===== src/rtl/led_seq_pkg.sv =====
// Shared types and constants for the LED frame sequencer and its benches.
package led_seq_pkg;

    localparam int unsigned PWM_BITS = 8;

    typedef enum logic [2:0] {
        StIdle,
        StLoad,
        StSclkLo,
        StSclkHi,
        StLatch,
        StAdvance
    } seq_state_e;

    typedef enum logic {
        WordLed    = 1'b0,
        WordBright = 1'b1
    } word_type_e;

    // Clocks from one LOAD to the next while running continuously.
    function automatic int unsigned word_period(input int unsigned width,
                                                input int unsigned sclk_half,
                                                input int unsigned latch_cycles);
        return 1 + 2 * sclk_half * width + latch_cycles + 1;
    endfunction

endpackage


===== src/rtl/sclk_phase_timer.sv =====
// Down-counter timing one sclk half-period or the latch pulse; reloaded on each phase entry.
module sclk_phase_timer #(
    parameter int unsigned CntW = 2
) (
    input  logic            clk,
    input  logic            reset_n,
    input  logic            load_i,
    input  logic [CntW-1:0] load_val_i,
    output logic            done_o,
    output logic            done_next_o
);
    logic [CntW-1:0] cnt_q, cnt_d;

    always_comb begin
        cnt_d = cnt_q;
        if (load_i) begin
            cnt_d = load_val_i - CntW'(1);
        end else if (cnt_q != '0) begin
            cnt_d = cnt_q - CntW'(1);
        end
    end

    always_ff @(posedge clk or negedge reset_n) begin
        if (!reset_n) begin
            cnt_q <= '0;
        end else begin
            cnt_q <= cnt_d;
        end
    end

    assign done_o      = (cnt_q == '0);
    // Lets the caller register a pulse that lands on the last clk of the phase.
    assign done_next_o = (cnt_d == '0);

endmodule


===== src/rtl/led_frame_sequencer.sv =====
// Timing master for a bank of color component drivers: sweeps the PWM step, serialises one
// word per step onto sclk/latch, and splices in a brightness word at frame start on request.
module led_frame_sequencer
    import led_seq_pkg::*;
#(
    parameter int unsigned WIDTH        = 16,
    parameter int unsigned SCLK_HALF    = 2,
    parameter int unsigned LATCH_CYCLES = 2
) (
    input  logic                clk,
    input  logic                reset_n,
    input  logic                enable_i,
    input  logic                brightness_req_i,
    output logic [PWM_BITS-1:0] pwm_time_o,
    output logic                load_led_vals_o,
    output logic                load_brightness_o,
    output logic                shift_o,
    output logic                sclk_o,
    output logic                latch_o,
    output logic                config_mode_o,
    output logic                oe_n_o,
    output logic                frame_start_o,
    output logic                busy_o
);
    localparam int unsigned MaxReload = (SCLK_HALF > LATCH_CYCLES) ? SCLK_HALF : LATCH_CYCLES;
    localparam int unsigned TimerW    = $clog2(MaxReload + 1);
    localparam int unsigned BitW      = $clog2(WIDTH + 1);

    seq_state_e          state_q, state_d;
    word_type_e          word_q, word_d;
    logic [PWM_BITS-1:0] pwm_q, pwm_d;
    logic [BitW-1:0]     bit_cnt_q, bit_cnt_d;
    logic                pending_q, pending_d;
    logic                config_q, config_d;
    logic                oe_n_q, oe_n_d;
    logic                load_led_q, load_led_d;
    logic                load_bri_q, load_bri_d;
    logic                shift_q, shift_d;
    logic                sclk_q, sclk_d;
    logic                latch_q, latch_d;
    logic                frame_q, frame_d;

    logic                timer_load, timer_done, timer_done_next;
    logic [TimerW-1:0]   timer_val;

    always_comb begin
        state_d   = state_q;
        word_d    = word_q;
        pwm_d     = pwm_q;
        bit_cnt_d = bit_cnt_q;
        pending_d = pending_q;
        config_d  = config_q;
        oe_n_d    = oe_n_q;
        frame_d   = 1'b0;
        unique case (state_q)
            StIdle:   if (enable_i) state_d = StLoad;
            StLoad:   state_d = StSclkLo;
            StSclkLo: if (timer_done) state_d = StSclkHi;
            StSclkHi: begin
                if (timer_done) begin
                    bit_cnt_d = bit_cnt_q + BitW'(1);
                    state_d   = (bit_cnt_d == BitW'(WIDTH)) ? StLatch : StSclkLo;
                end
            end
            StLatch: begin
                if (timer_done) begin
                    state_d = StAdvance;
                    // Bookkeeping lands on ADVANCE entry so config_mode spans the latch.
                    if (word_q == WordBright) begin
                        pending_d = 1'b0;
                        config_d  = 1'b0;
                    end else begin
                        pwm_d   = pwm_q + PWM_BITS'(1);
                        frame_d = (pwm_q == '1);
                    end
                end
            end
            StAdvance: state_d = enable_i ? StLoad : StIdle;
            default:   state_d = StIdle;
        endcase

        if (state_d == StLoad) begin
            word_d    = (pending_q && (pwm_q == '0)) ? WordBright : WordLed;
            bit_cnt_d = '0;
            config_d  = (word_d == WordBright);
        end
        if (state_d == StLatch) oe_n_d = 1'b0;
        if (state_d == StIdle) oe_n_d = 1'b1;
        if (brightness_req_i) pending_d = 1'b1;
    end

    assign load_led_d = (state_d == StLoad) && (word_d == WordLed);
    assign load_bri_d = (state_d == StLoad) && (word_d == WordBright);
    assign sclk_d     = (state_d == StSclkHi);
    assign latch_d    = (state_d == StLatch);
    assign shift_d    = (state_d == StSclkHi) && timer_done_next;

    assign timer_load = (state_d != state_q) &&
                        ((state_d == StSclkLo) || (state_d == StSclkHi) || (state_d == StLatch));
    assign timer_val  = (state_d == StLatch) ? TimerW'(LATCH_CYCLES) : TimerW'(SCLK_HALF);

    sclk_phase_timer #(
        .CntW(TimerW)
    ) u_phase_timer (
        .clk        (clk),
        .reset_n    (reset_n),
        .load_i     (timer_load),
        .load_val_i (timer_val),
        .done_o     (timer_done),
        .done_next_o(timer_done_next)
    );

    always_ff @(posedge clk or negedge reset_n) begin
        if (!reset_n) begin
            state_q    <= StIdle;
            word_q     <= WordLed;
            pwm_q      <= '0;
            bit_cnt_q  <= '0;
            pending_q  <= 1'b0;
            config_q   <= 1'b0;
            oe_n_q     <= 1'b1;
            load_led_q <= 1'b0;
            load_bri_q <= 1'b0;
            shift_q    <= 1'b0;
            sclk_q     <= 1'b0;
            latch_q    <= 1'b0;
            frame_q    <= 1'b0;
        end else begin
            state_q    <= state_d;
            word_q     <= word_d;
            pwm_q      <= pwm_d;
            bit_cnt_q  <= bit_cnt_d;
            pending_q  <= pending_d;
            config_q   <= config_d;
            oe_n_q     <= oe_n_d;
            load_led_q <= load_led_d;
            load_bri_q <= load_bri_d;
            shift_q    <= shift_d;
            sclk_q     <= sclk_d;
            latch_q    <= latch_d;
            frame_q    <= frame_d;
        end
    end

    assign pwm_time_o        = pwm_q;
    assign load_led_vals_o   = load_led_q;
    assign load_brightness_o = load_bri_q;
    assign shift_o           = shift_q;
    assign sclk_o            = sclk_q;
    assign latch_o           = latch_q;
    assign config_mode_o     = config_q;
    assign oe_n_o            = oe_n_q;
    assign frame_start_o     = frame_q;
    assign busy_o            = (state_q != StIdle);

endmodule


===== config.mk =====
export PLATFORM = ihp-sg13g2
export DESIGN_NAME = led_frame_sequencer
export DESIGN_NICKNAME = d
export VERILOG_FILES = /design/src/rtl/led_seq_pkg.sv /design/src/rtl/sclk_phase_timer.sv /design/src/rtl/led_frame_sequencer.sv
export SDC_FILE = /design/constraint.sdc
export NUM_CORES = 1
export LEC_CHECK = 0
export ABC_AREA = 1
export BUFFER_PORTS_ARGS = -buffer_cell sg13g2_buf_2
export CELL_PAD_IN_SITES_DETAIL_PLACEMENT = 1
export CELL_PAD_IN_SITES_GLOBAL_PLACEMENT = 1
export CORE_ASPECT_RATIO = 0.9
export CORE_MARGIN = 20
export CORE_UTILIZATION = 44
export DETAILED_ROUTE_END_ITERATION = 7
export PLACE_DENSITY = 0.92
export SLEW_MARGIN = 30
export SYNTH_ARGS = -nofsm -noshare
export SYNTH_HDL_FRONTEND = slang
export SYNTH_SLANG_ARGS = --single-unit

===== constraint.sdc =====
create_clock -name clk -period 1.25 [get_ports clk]
set_input_delay 0.0625 -clock clk [delete_from_list [all_inputs] [get_ports clk]]
set_output_delay 0.0625 -clock clk [all_outputs]
set_load 0.03 [all_outputs]

==> results_dict.tcl, run 1 <==
set metrics [dict create \
    outcome "completed" \
    insertedDiodeCount 0 \
    n_fill_cell 344 \
    dp.cells 163 \
    ys_seq_elements 28 \
    final.setup.worst_slack_ps 42.1 \
    synth_comb_area_leader "simple AND/OR/NAND/NOR gates" \
    antenna_found_initial 0 \
    initial_core_util 0.472 \
    synth.distinct_cells 21 \
    hold_viol 0 \
    p_leak_nw 127 \
    core_area_sq_mm 0.00487 \
    final-setup-viol-count 0 \
    yosys_warnings 1 \
    port_buffers 20 \
    min_period_ps 1210 \
    clk-insertion-delay-late_ps 200 \
    avgSynthCellArea_sq_um 17.2 \
    final_layout_size_suffix_gt1_frac 0.277 \
    criticalPathCategory "flip-flop to flip-flop" \
    yosys.area_share.xor_xnor 0.0504 \
    dp_slack_ps 23.3 \
    yosys.area_share.simple 0.263 \
    grt_pass1_vias 1063 \
    grtUsageTotal 0.0487 \
    ys_seq_area_frac 0.596 \
    synth_nets 138 \
    io_pins 21 \
    area_growth_pct 18.4 \
    nets 183 \
    swShare 0.234 \
    die_w_um 116 \
    ant_nets 0 \
    seq_area_sq_mm 0.00138 \
    drv_slew 0 \
    drc_errors 0 \
    cap_viol_max_count 0 \
    tap_cells 0 \
    clock-sinks 28 \
    critPathArrivalTime_ps 1290 \
    dieHeight_um 109 \
    required_ps 1330 \
    rows 17 \
    finish.instance_area_sq_mm 0.00273 \
    multi_input_area_sq_um 858 \
    peakVddDrop_mv 6.03 \
    instances_no_fill 177 \
    grt_pass1_wl_um 6780 \
    power_mw 2.24 \
    cp_max_fo 3 \
    relSlewSlack 0.910 \
    clkTransAtPathRegs_ps 50 \
    drtIter0Drc 35 \
    grt_max_degree 9 \
    gp_congestion 0.507 \
    htreeDepth 2 \
    syn_inst 134 \
    viasPerCell 5.85 \
    synth_compound_area_frac 0.0449 \
    hpwl_um 3240 \
    fmax_ghz 0.828 \
    worst_slew_pin_slew_ps 226 \
    power_density_mw_per_mm2 823 \
    seqPwrFrac 0.643 \
    place_area_sq_mm 0.00255 \
    syn_area_sq_mm 0.00230 \
    cts_buffers 5 \
    drv_fanout 0 \
    hold_path.class "primary input to flip-flop" \
    period_share 0.966 \
    drt_wl_total_um 4360 \
    combPwrFrac 0.211 \
    cts_hold_buffers 0 \
    ys_dominant_reg_cell "dfrbpq_1" \
    endpoint_kind "flip-flop" \
    wl_per_cell_um 24.6 \
    startpoint_type "flip-flop" \
    grt_overflow 0 \
    cts_tree "built" \
    synth.area.mux_share 0 \
    skew_ps 5.95 \
    netSwitchingPower_mw 0.526 \
    internal_power_mw 1.72 \
    root_buffer "buf_4" \
    p_clk_frac 0.147 \
    route.vias.total 1036 \
    firstDrtPassIters 4 \
    clockBufferDepth 2 \
    die_area_sq_mm 0.0126 \
]
[cells by family (layout without fill, tap and decap cells)]
family / count (synthesis) / count (layout)
AND/OR/NAND/NOR: 68 / 68
flip-flops: 28 / 28
AO/OA/AOI/OAI: 11 / 11
buffers and inverters: 19 / 62
XOR/XNOR: 8 / 8
[layout by cell type, fill, tap and decap left out, types with 2 or more instances in the layout]
| cell | Yosys | final |
|---|---|---|
| a21oi_1 | 4 | 4 |
| and3_1 | 3 | 3 |
| buf_1 | 0 | 18 |
| buf_2 | 0 | 20 |
| buf_4 | 0 | 5 |
| dfrbpq_1 | 28 | 26 |
| dfrbpq_2 | 0 | 2 |
| inv_1 | 18 | 17 |
| inv_2 | 1 | 2 |
| nand2_1 | 17 | 13 |
| nand2_2 | 5 | 9 |
| nand2b_1 | 2 | 2 |
| nand3_1 | 6 | 6 |
| nor2_1 | 14 | 12 |
| nor2_2 | 4 | 6 |
| nor2b_1 | 6 | 5 |
| nor2b_2 | 3 | 4 |
| nor3_1 | 5 | 4 |
| o21ai_1 | 6 | 6 |
| xnor2_1 | 5 | 5 |
| xor2_1 | 3 | 3 |
[flip-flops by register name, summed over array words and instances, names as in the netlist]
name,flops
pending_q,1
load_brightness_o,1
shift_o,1
pwm_time_o,8
latch_o,1
bit_cnt_q,5
u_phase_timer.cnt_q,2
word_q,1
sclk_o,1
state_q,3
frame_start_o,1
load_led_vals_o,1
oe_n_o,1
config_mode_o,1
[critical path, stage by stage, from the launching register on]
cell and delay, ps:
dfrbpq_2 200, buf_1 90, inv_1 40, nor2b_1 140, nor2b_2 60, a21oi_1 130, nand2_2 90, inv_1 50
nand2_2 70, nand2b_1 50, nand2_1 90, nand2_1 50, nor2b_1 40
[power groups by stage]
stage,combinational (mW),clock (mW),sequential (mW)
3_3_place_gp,0.382,0,1.45
2_1_floorplan,0.240,0,1.48
4_1_cts,0.414,0.342,1.44
5_1_grt,0.514,0.374,1.45
3_5_place_dp,0.405,0,1.46
6_report,0.473,0.329,1.44
[metrics by stage]
| step | utilization | TNS [ps] | hold slack, ps |
|---|---|---|---|
| after detailed placement | 0.523 | 0 | 227 |
| after global routing | 0.559 | -149 | 2.91 |
| after global placement | 0.523 | 0 | 225 |
| final | 0.559 | 0 | 26.1 |
| after floorplan | - | 0 | 160 |
| after CTS | 0.538 | 0 | 19.6 |
[synthesized netlist by cell type (3+ instances only)]
library cell / count / share of area
nand2_2: 5 / 0.024
nor2b_2: 3 / 0.017
a21oi_1: 4 / 0.016
nor2_1: 14 / 0.044
dfrbpq_1: 28 / 0.60
nor3_1: 5 / 0.020
nor2_2: 4 / 0.019
nand3_1: 6 / 0.024
nor2b_1: 6 / 0.024
inv_1: 18 / 0.043
xor2_1: 3 / 0.019
nand2_1: 17 / 0.054
xnor2_1: 5 / 0.032
and3_1: 3 / 0.017
o21ai_1: 6 / 0.024
[layout make-up]
cell class | instances | area share
inverter | 19 | 0.0393
sequential | 28 | 0.505
timing repair buffer | 38 | 0.115
clock buffer | 5 | 0.0266
multi-input combinational | 87 | 0.315
[worst paths after layout]
path                                          startpoint  slack [ps]  cells past startpoint                                to
worst max-delay path                state_q[0]$_DFF_PN0_          40                     12                 shift_o$_DFF_PN0_
max in group asynchronous                        reset_n         890                      2  u_phase_timer.cnt_q[0]$_DFF_PN0_
worst max register to register      state_q[0]$_DFF_PN0_          40                     12                 shift_o$_DFF_PN0_
worst min register to register  bit_cnt_q[4]$_DFFE_PN0P_         290                      1          bit_cnt_q[4]$_DFFE_PN0P_
worst min-delay path                    brightness_req_i          30                      2             pending_q$_DFFE_PN0P_
min in group asynchronous                        reset_n          60                      1              state_q[0]$_DFF_PN0_
[what timing repair did]
| item | in CTS | in global routing |
|---|---|---|
| setup buffers | 0 | 9 |
| resized for setup | 0 | 11 |
| setup endpoints to repair | 0 | 11 |
[layer usage]
metal | wire length (um) | vias up | track usage
Metal3 | 1800 | 26 | 0.0735
Metal5 | 0 | - | 0
Metal2 | 2470 | 479 | 0.128
Metal1 | - | 531 | -
Metal4 | 95 | 0 | 0
Power figures use the tool's default switching activity.
==> run 2: changes to the inputs <==
ABC_AREA = 0   (was 1)
CORE_UTILIZATION = 45   (was 44)
==> run 2 against run 1 <==
  * Count of clock-buffer cells in the layout stayed put
  * Synthesized cell count shrank 6.7%
  * Utilization shrank 2.5 points
  * First-iteration DRC count up 130%
  * Die area is 0.61% higher
  * Flip-flop and latch count unchanged
  * Non-clock buffer count down 10
  * Critical path type unchanged
  * Largest cell class unchanged
  * Highest routed layer unchanged
==> results_dict.tcl, run 2 <==
set metrics [dict create \
    clockBufferDepth 2 \
    fmax_ghz 0.878 \
    seqPwrFrac 0.650 \
    drt_wl_total_um 4150 \
    grt_pass1_wl_um 6850 \
    drc_errors 0 \
    initial_core_util 0.485 \
    p_clk_frac 0.131 \
    port_buffers 20 \
    drv_fanout 0 \
    final_layout_size_suffix_gt1_frac 0.196 \
    htreeDepth 2 \
    reg2reg_depth 5 \
    finish.instance_area_sq_mm 0.00262 \
    critPathArrivalTime_ps 1210 \
    ys_dominant_reg_cell "dfrbpq_1" \
    cp-startpoint "state_q[0]$_DFF_PN0_" \
    min-delay-start "brightness_req_i" \
    p_leak_nw 138 \
    route.vias.total 985 \
    grt_setup_unrepaired "no" \
    largest_reg_flops 8 \
    required_ps 1320 \
    hold_path.class "primary input to flip-flop" \
    die_w_um 117 \
    ys_seq_elements 28 \
    internal_power_mw 1.87 \
    area_growth_pct 10.3 \
    synth_top_area_cell "dfrbpq_1" \
    cts_buffers 5 \
    gp_congestion 0.483 \
    min_period_ps 1140 \
    startpoint_type "flip-flop" \
    r2r-end "oe_n_o$_DFFE_PN1P_" \
    combPwrFrac 0.218 \
    die_area_sq_mm 0.0127 \
    worst_slew_pin_slew_ps 257 \
    syn_inst 125 \
    final-setup-viol-count 0 \
    relSlewSlack 0.898 \
    synth_common_cells "28 x dfrbpq_1, 13 x xnor2_1, 11 x nand2_1, 9 x inv_1, 8 x nor2_1" \
    cp_max_fo 8 \
    dp_slack_ps 139 \
    syn_area_sq_mm 0.00238 \
    synthTopCellsByArea "dfrbpq_1 58%, xnor2_1 7.9%, nand2_1 3.4%, nand3_1 2.7%, nor3_1 2.7%" \
    root_buffer "buf_4" \
    cts_resized 0 \
    synth_most_common_cell "dfrbpq_1" \
    rr_startpoint "state_q[0]$_DFF_PN0_" \
    synth_top_cell_area_share 0.577 \
    grtUsageTotal 0.0482 \
    synth_nets 129 \
    skew_ps 2.75 \
    netSwitchingPower_mw 0.616 \
    finish.utilization 0.535 \
    critPathTopFamily "simple AND/OR/NAND/NOR gates" \
    post-cts-setup-buffers 0 \
    peakVddDrop_mv 4.94 \
    critPathMaxStageDelay_ps 290 \
    tns_ps 0 \
    period_share 0.911 \
    clk-insertion-delay-late_ps 200 \
    outcome "completed" \
    cpMaxStageDelayCell "dfrbpq_1" \
    hold_end "pending_q$_DFFE_PN0P_" \
    viasPerCell 6.44 \
    grt_max_degree 9 \
    criticalPathCategory "flip-flop to flip-flop" \
    path_buf_inv 1 \
    wl_per_cell_um 27.1 \
    hold_viol 0 \
    yosys_warnings 1 \
    avgSynthCellArea_sq_um 19.0 \
    grt_overflow 0 \
    firstDrtPassIters 4 \
    r2r_slack_ps 110 \
    drtIter0Drc 81 \
    drv_slew 0 \
    place_area_sq_mm 0.00255 \
    core_area_sq_mm 0.00490 \
    endpoint_kind "flip-flop" \
    ant_nets 0 \
    clkTransAtPathRegs_ps 50 \
    clock-sinks 28 \
    min_path_cells 2 \
    io_pins 21 \
    insertedDiodeCount 0 \
    dieHeight_um 109 \
    ys_seq_area_frac 0.577 \
    tap_cells 0 \
    cts_tree "built" \
    swShare 0.248 \
    cap_viol_max_count 0 \
    synth.distinct_cells 27 \
    rows 17 \
    layout_common_cells "28 x dfrbpq_1, 22 x buf_2, 13 x xnor2_1" \
    antenna_found_initial 0 \
    hpwl_um 3110 \
    power_density_mw_per_mm2 947 \
    mostFrequentLayoutCell "dfrbpq_1" \
    grt_pass1_vias 1056 \
    path_cells "nand3b_1 -> buf_1 -> nand2_1 -> a221oi_1 -> o21ai_1" \
    nets 159 \
    final.setup.worst_slack_ps 112 \
    cts_hold_buffers 0 \
]
-- run 2: changes by cell type in the layout (fill, tap and decap cells not counted), moves of 3 or more --
cell,before,now
buf_1,18,6
nand2_2,9,0
inv_1,17,9
xnor2_1,5,13
nor2_2,6,1
and2_1,0,4
nand4_1,1,5
nor2_1,12,8
nor2b_1,5,1
nor2b_2,4,0
nor3_1,4,7
o21ai_1,6,3
or4_1,0,3
-- run 2: cell families (layout without fill, tap and decap cells) --
family,Yosys count,count (layout),synth area share
flip-flops,28,28,0.577
AO/OA/AOI/OAI,9,9,0.0412
XOR/XNOR,16,16,0.0977
buffers and inverters,14,42,0.0504
AND/OR/NAND/NOR,58,58,0.234
-- run 2: metal layers --
metal   wire [um]  GRT usage  share of wire  vias up
Metal4        113    0.00184          0.027        0
Metal5          0          0              0        -
Metal2       2280      0.127           0.55      462
Metal1          -          -              -      504
Metal3       1750     0.0714           0.42       19
-- run 2: stage by stage --
stage	std cells	hold slack [ps]	power [mW]
6_report	153	21.3	2.48
5_1_grt	153	10.6	2.60
4_1_cts	153	17.1	2.49
3_5_place_dp	148	228	2.17
3_3_place_gp	148	226	2.13
2_1_floorplan	125	160	2.03
-- run 2: area by class of cell --
class | instances | area [sq um]
flip-flops and latches | 28 | 1370
inverters | 9 | 49.0
fillers | 335 | 2280
clock buffers | 5 | 72.6
multi-input cells | 83 | 885
repair buffers | 28 | 243
-- run 2: power groups by stage --
stage / clock network (mW) / registers, mW / logic, mW
floorplan: 0 / 1.63 / 0.402
detailed placement: 0 / 1.63 / 0.537
global placement: 0 / 1.61 / 0.515
CTS: 0.332 / 1.61 / 0.547
global route: 0.362 / 1.63 / 0.604
finish: 0.325 / 1.61 / 0.542
-- run 2: worst max path at each step --
stage	endpoint	cells after the start
6_report	oe_n_o$_DFFE_PN1P_	5
3_5_place_dp	oe_n_o$_DFFE_PN1P_	5
3_3_place_gp	oe_n_o$_DFFE_PN1P_	5
2_1_floorplan	pwm_time_o[7]$_DFFE_PN0P_	5
5_1_grt	oe_n_o$_DFFE_PN1P_	5
4_1_cts	oe_n_o$_DFFE_PN1P_	5
==> run 3: changes to the inputs <==
CELL_PAD_IN_SITES_GLOBAL_PLACEMENT = 2   (was 1)
CORE_UTILIZATION = 38   (was 45)
PLACE_DENSITY = 0.91   (was 0.92)
==> run 3 against run 2 <==
  * Setup slack gained 5.9 ps
  * Sequential share of layout area grew 0.073 points
  * Via count shrank 2.6%
  * Utilization shrank 9.6 points
==> results_dict.tcl, run 3 (same netlist as run 2, synthesis figures left out) <==
set metrics [dict create \
    grt_overflow 0 \
    dieHeight_um 115 \
    skew_ps 4.00 \
    startpoint_type "flip-flop" \
    core_area_sq_mm 0.00596 \
    tns_ps 0 \
    post-cts-setup-buffers 0 \
    root_buffer "buf_4" \
    rows 19 \
    drv_fanout 0 \
    final-setup-viol-count 0 \
    clk-insertion-delay-late_ps 200 \
    grt_max_degree 9 \
    wl_per_cell_um 27.0 \
    cts_buffers 5 \
    cts_tree "built" \
    grt_pass1_vias 1027 \
    r2r-end "pwm_time_o[7]$_DFFE_PN0P_" \
    drtIter0Drc 42 \
    cts_hold_buffers 0 \
    route.vias.total 959 \
    cpMaxStageDelayCell "dfrbpq_1" \
    criticalPathCategory "flip-flop to flip-flop" \
    area_growth_pct 10.2 \
    fmax_ghz 0.883 \
    largest_reg_flops 8 \
    grtUsageTotal 0.0419 \
    relSlewSlack 0.895 \
    path_cells "buf_1 -> nand2_1 -> nor4_2 -> nand3_1 -> xnor2_1" \
    hold_path.class "primary input to flip-flop" \
    grt_util_metal4 0 \
    final_layout_size_suffix_gt1_frac 0.183 \
    clock-sinks 28 \
    hold_viol 0 \
    viasPerCell 6.27 \
    endpoint_kind "flip-flop" \
    critPathMaxStageDelay_ps 260 \
    multi_input_area_sq_um 885 \
    initial_core_util 0.399 \
    instances_no_fill 153 \
    use_metal2 0.117 \
    nets 159 \
    layout_common_cells "28 x dfrbpq_1, 20 x buf_2, 13 x xnor2_1" \
    drv_slew 0 \
    required_ps 1330 \
    worst_slew_pin_slew_ps 264 \
    ant_nets 0 \
    grt_setup_unrepaired "no" \
    rr_startpoint "state_q[2]$_DFF_PN0_" \
    crit_end "pwm_time_o[7]$_DFFE_PN0P_" \
    tap_cells 0 \
    reg2reg_depth 5 \
    cp_max_fo 8 \
    cap_viol_max_count 0 \
    drt_wl_total_um 4140 \
    period_share 0.906 \
    busiest_layer "Metal2" \
    die_w_um 123 \
    htreeDepth 2 \
    seq_area_sq_mm 0.00137 \
    finish.utilization 0.439 \
    insertedDiodeCount 0 \
    power_density_mw_per_mm2 945 \
    clkTransAtPathRegs_ps 50 \
    gp_congestion 0.502 \
    dp.cells 148 \
    critPathArrivalTime_ps 1210 \
    firstDrtPassIters 4 \
    antenna_found_initial 0 \
    cp-startpoint "state_q[2]$_DFF_PN0_" \
    mostFrequentLayoutCell "dfrbpq_1" \
    gr-usage-metal3 0.0595 \
    peakVddDrop_mv 8.48 \
    outcome "completed" \
    grt_pass1_wl_um 6440 \
    port_buffers 20 \
    io_pins 21 \
    clockBufferDepth 2 \
    cts_resized 0 \
    die_area_sq_mm 0.0142 \
    hpwl_um 3220 \
    drc_errors 0 \
    r2r_slack_ps 120 \
    min_period_ps 1130 \
    n_fill_cell 409 \
    p_leak_nw 209 \
]
[run 3: layout make-up]
cell class	count	area share
Sequential cell	28	0.524
Multi-Input combinational cell	83	0.338
Timing Repair Buffer	28	0.0915
Clock buffer	5	0.0277
Inverter	9	0.0187
[run 3: power by group]
group          switching [mW]  total [mW]  internal, mW
sequential              0.122        1.61          1.49
combinational           0.307       0.538         0.230
clock                   0.181       0.329         0.148
total                   0.610        2.47          1.86
[run 3: worst min path at each step]
stage                     start                       end  depth (start not counted)
6_report       brightness_req_i     pending_q$_DFFE_PN0P_                          2
5_1_grt        brightness_req_i     pending_q$_DFFE_PN0P_                          2
4_1_cts        brightness_req_i     pending_q$_DFFE_PN0P_                          2
3_5_place_dp   brightness_req_i     pending_q$_DFFE_PN0P_                          2
3_3_place_gp   brightness_req_i     pending_q$_DFFE_PN0P_                          2
2_1_floorplan           reset_n  bit_cnt_q[0]$_DFFE_PN0P_                          0
[run 3: worst max-delay path: cells and delay by family, from the launching register on]
family | cells | cell delay, ps
xor gates and xnor gates | 1 | 120
buffers and inverters | 1 | 180
DFF | 1 | 260
and+or+nand+nor | 3 | 450
[run 3: per-stage QoR]
step | power (mW) | cell area, sq um | setup slack [ps] | hold WS, ps
after floorplan | 2.03 | 2380 | 277 | 160
after detailed placement | 2.17 | 2550 | 154 | 225
after CTS | 2.50 | 2620 | 130 | 13.4
final | 2.47 | 2620 | 117 | 23.5
after global placement | 2.14 | 2550 | 220 | 226
after global routing | 2.60 | 2620 | 32.3 | 7.70
[run 3: per-layer routing]
metal   wire length (um)  share of wire
Metal3              1640           0.40
Metal5                 0              0
Metal4                16         0.0039
Metal2              2490           0.60
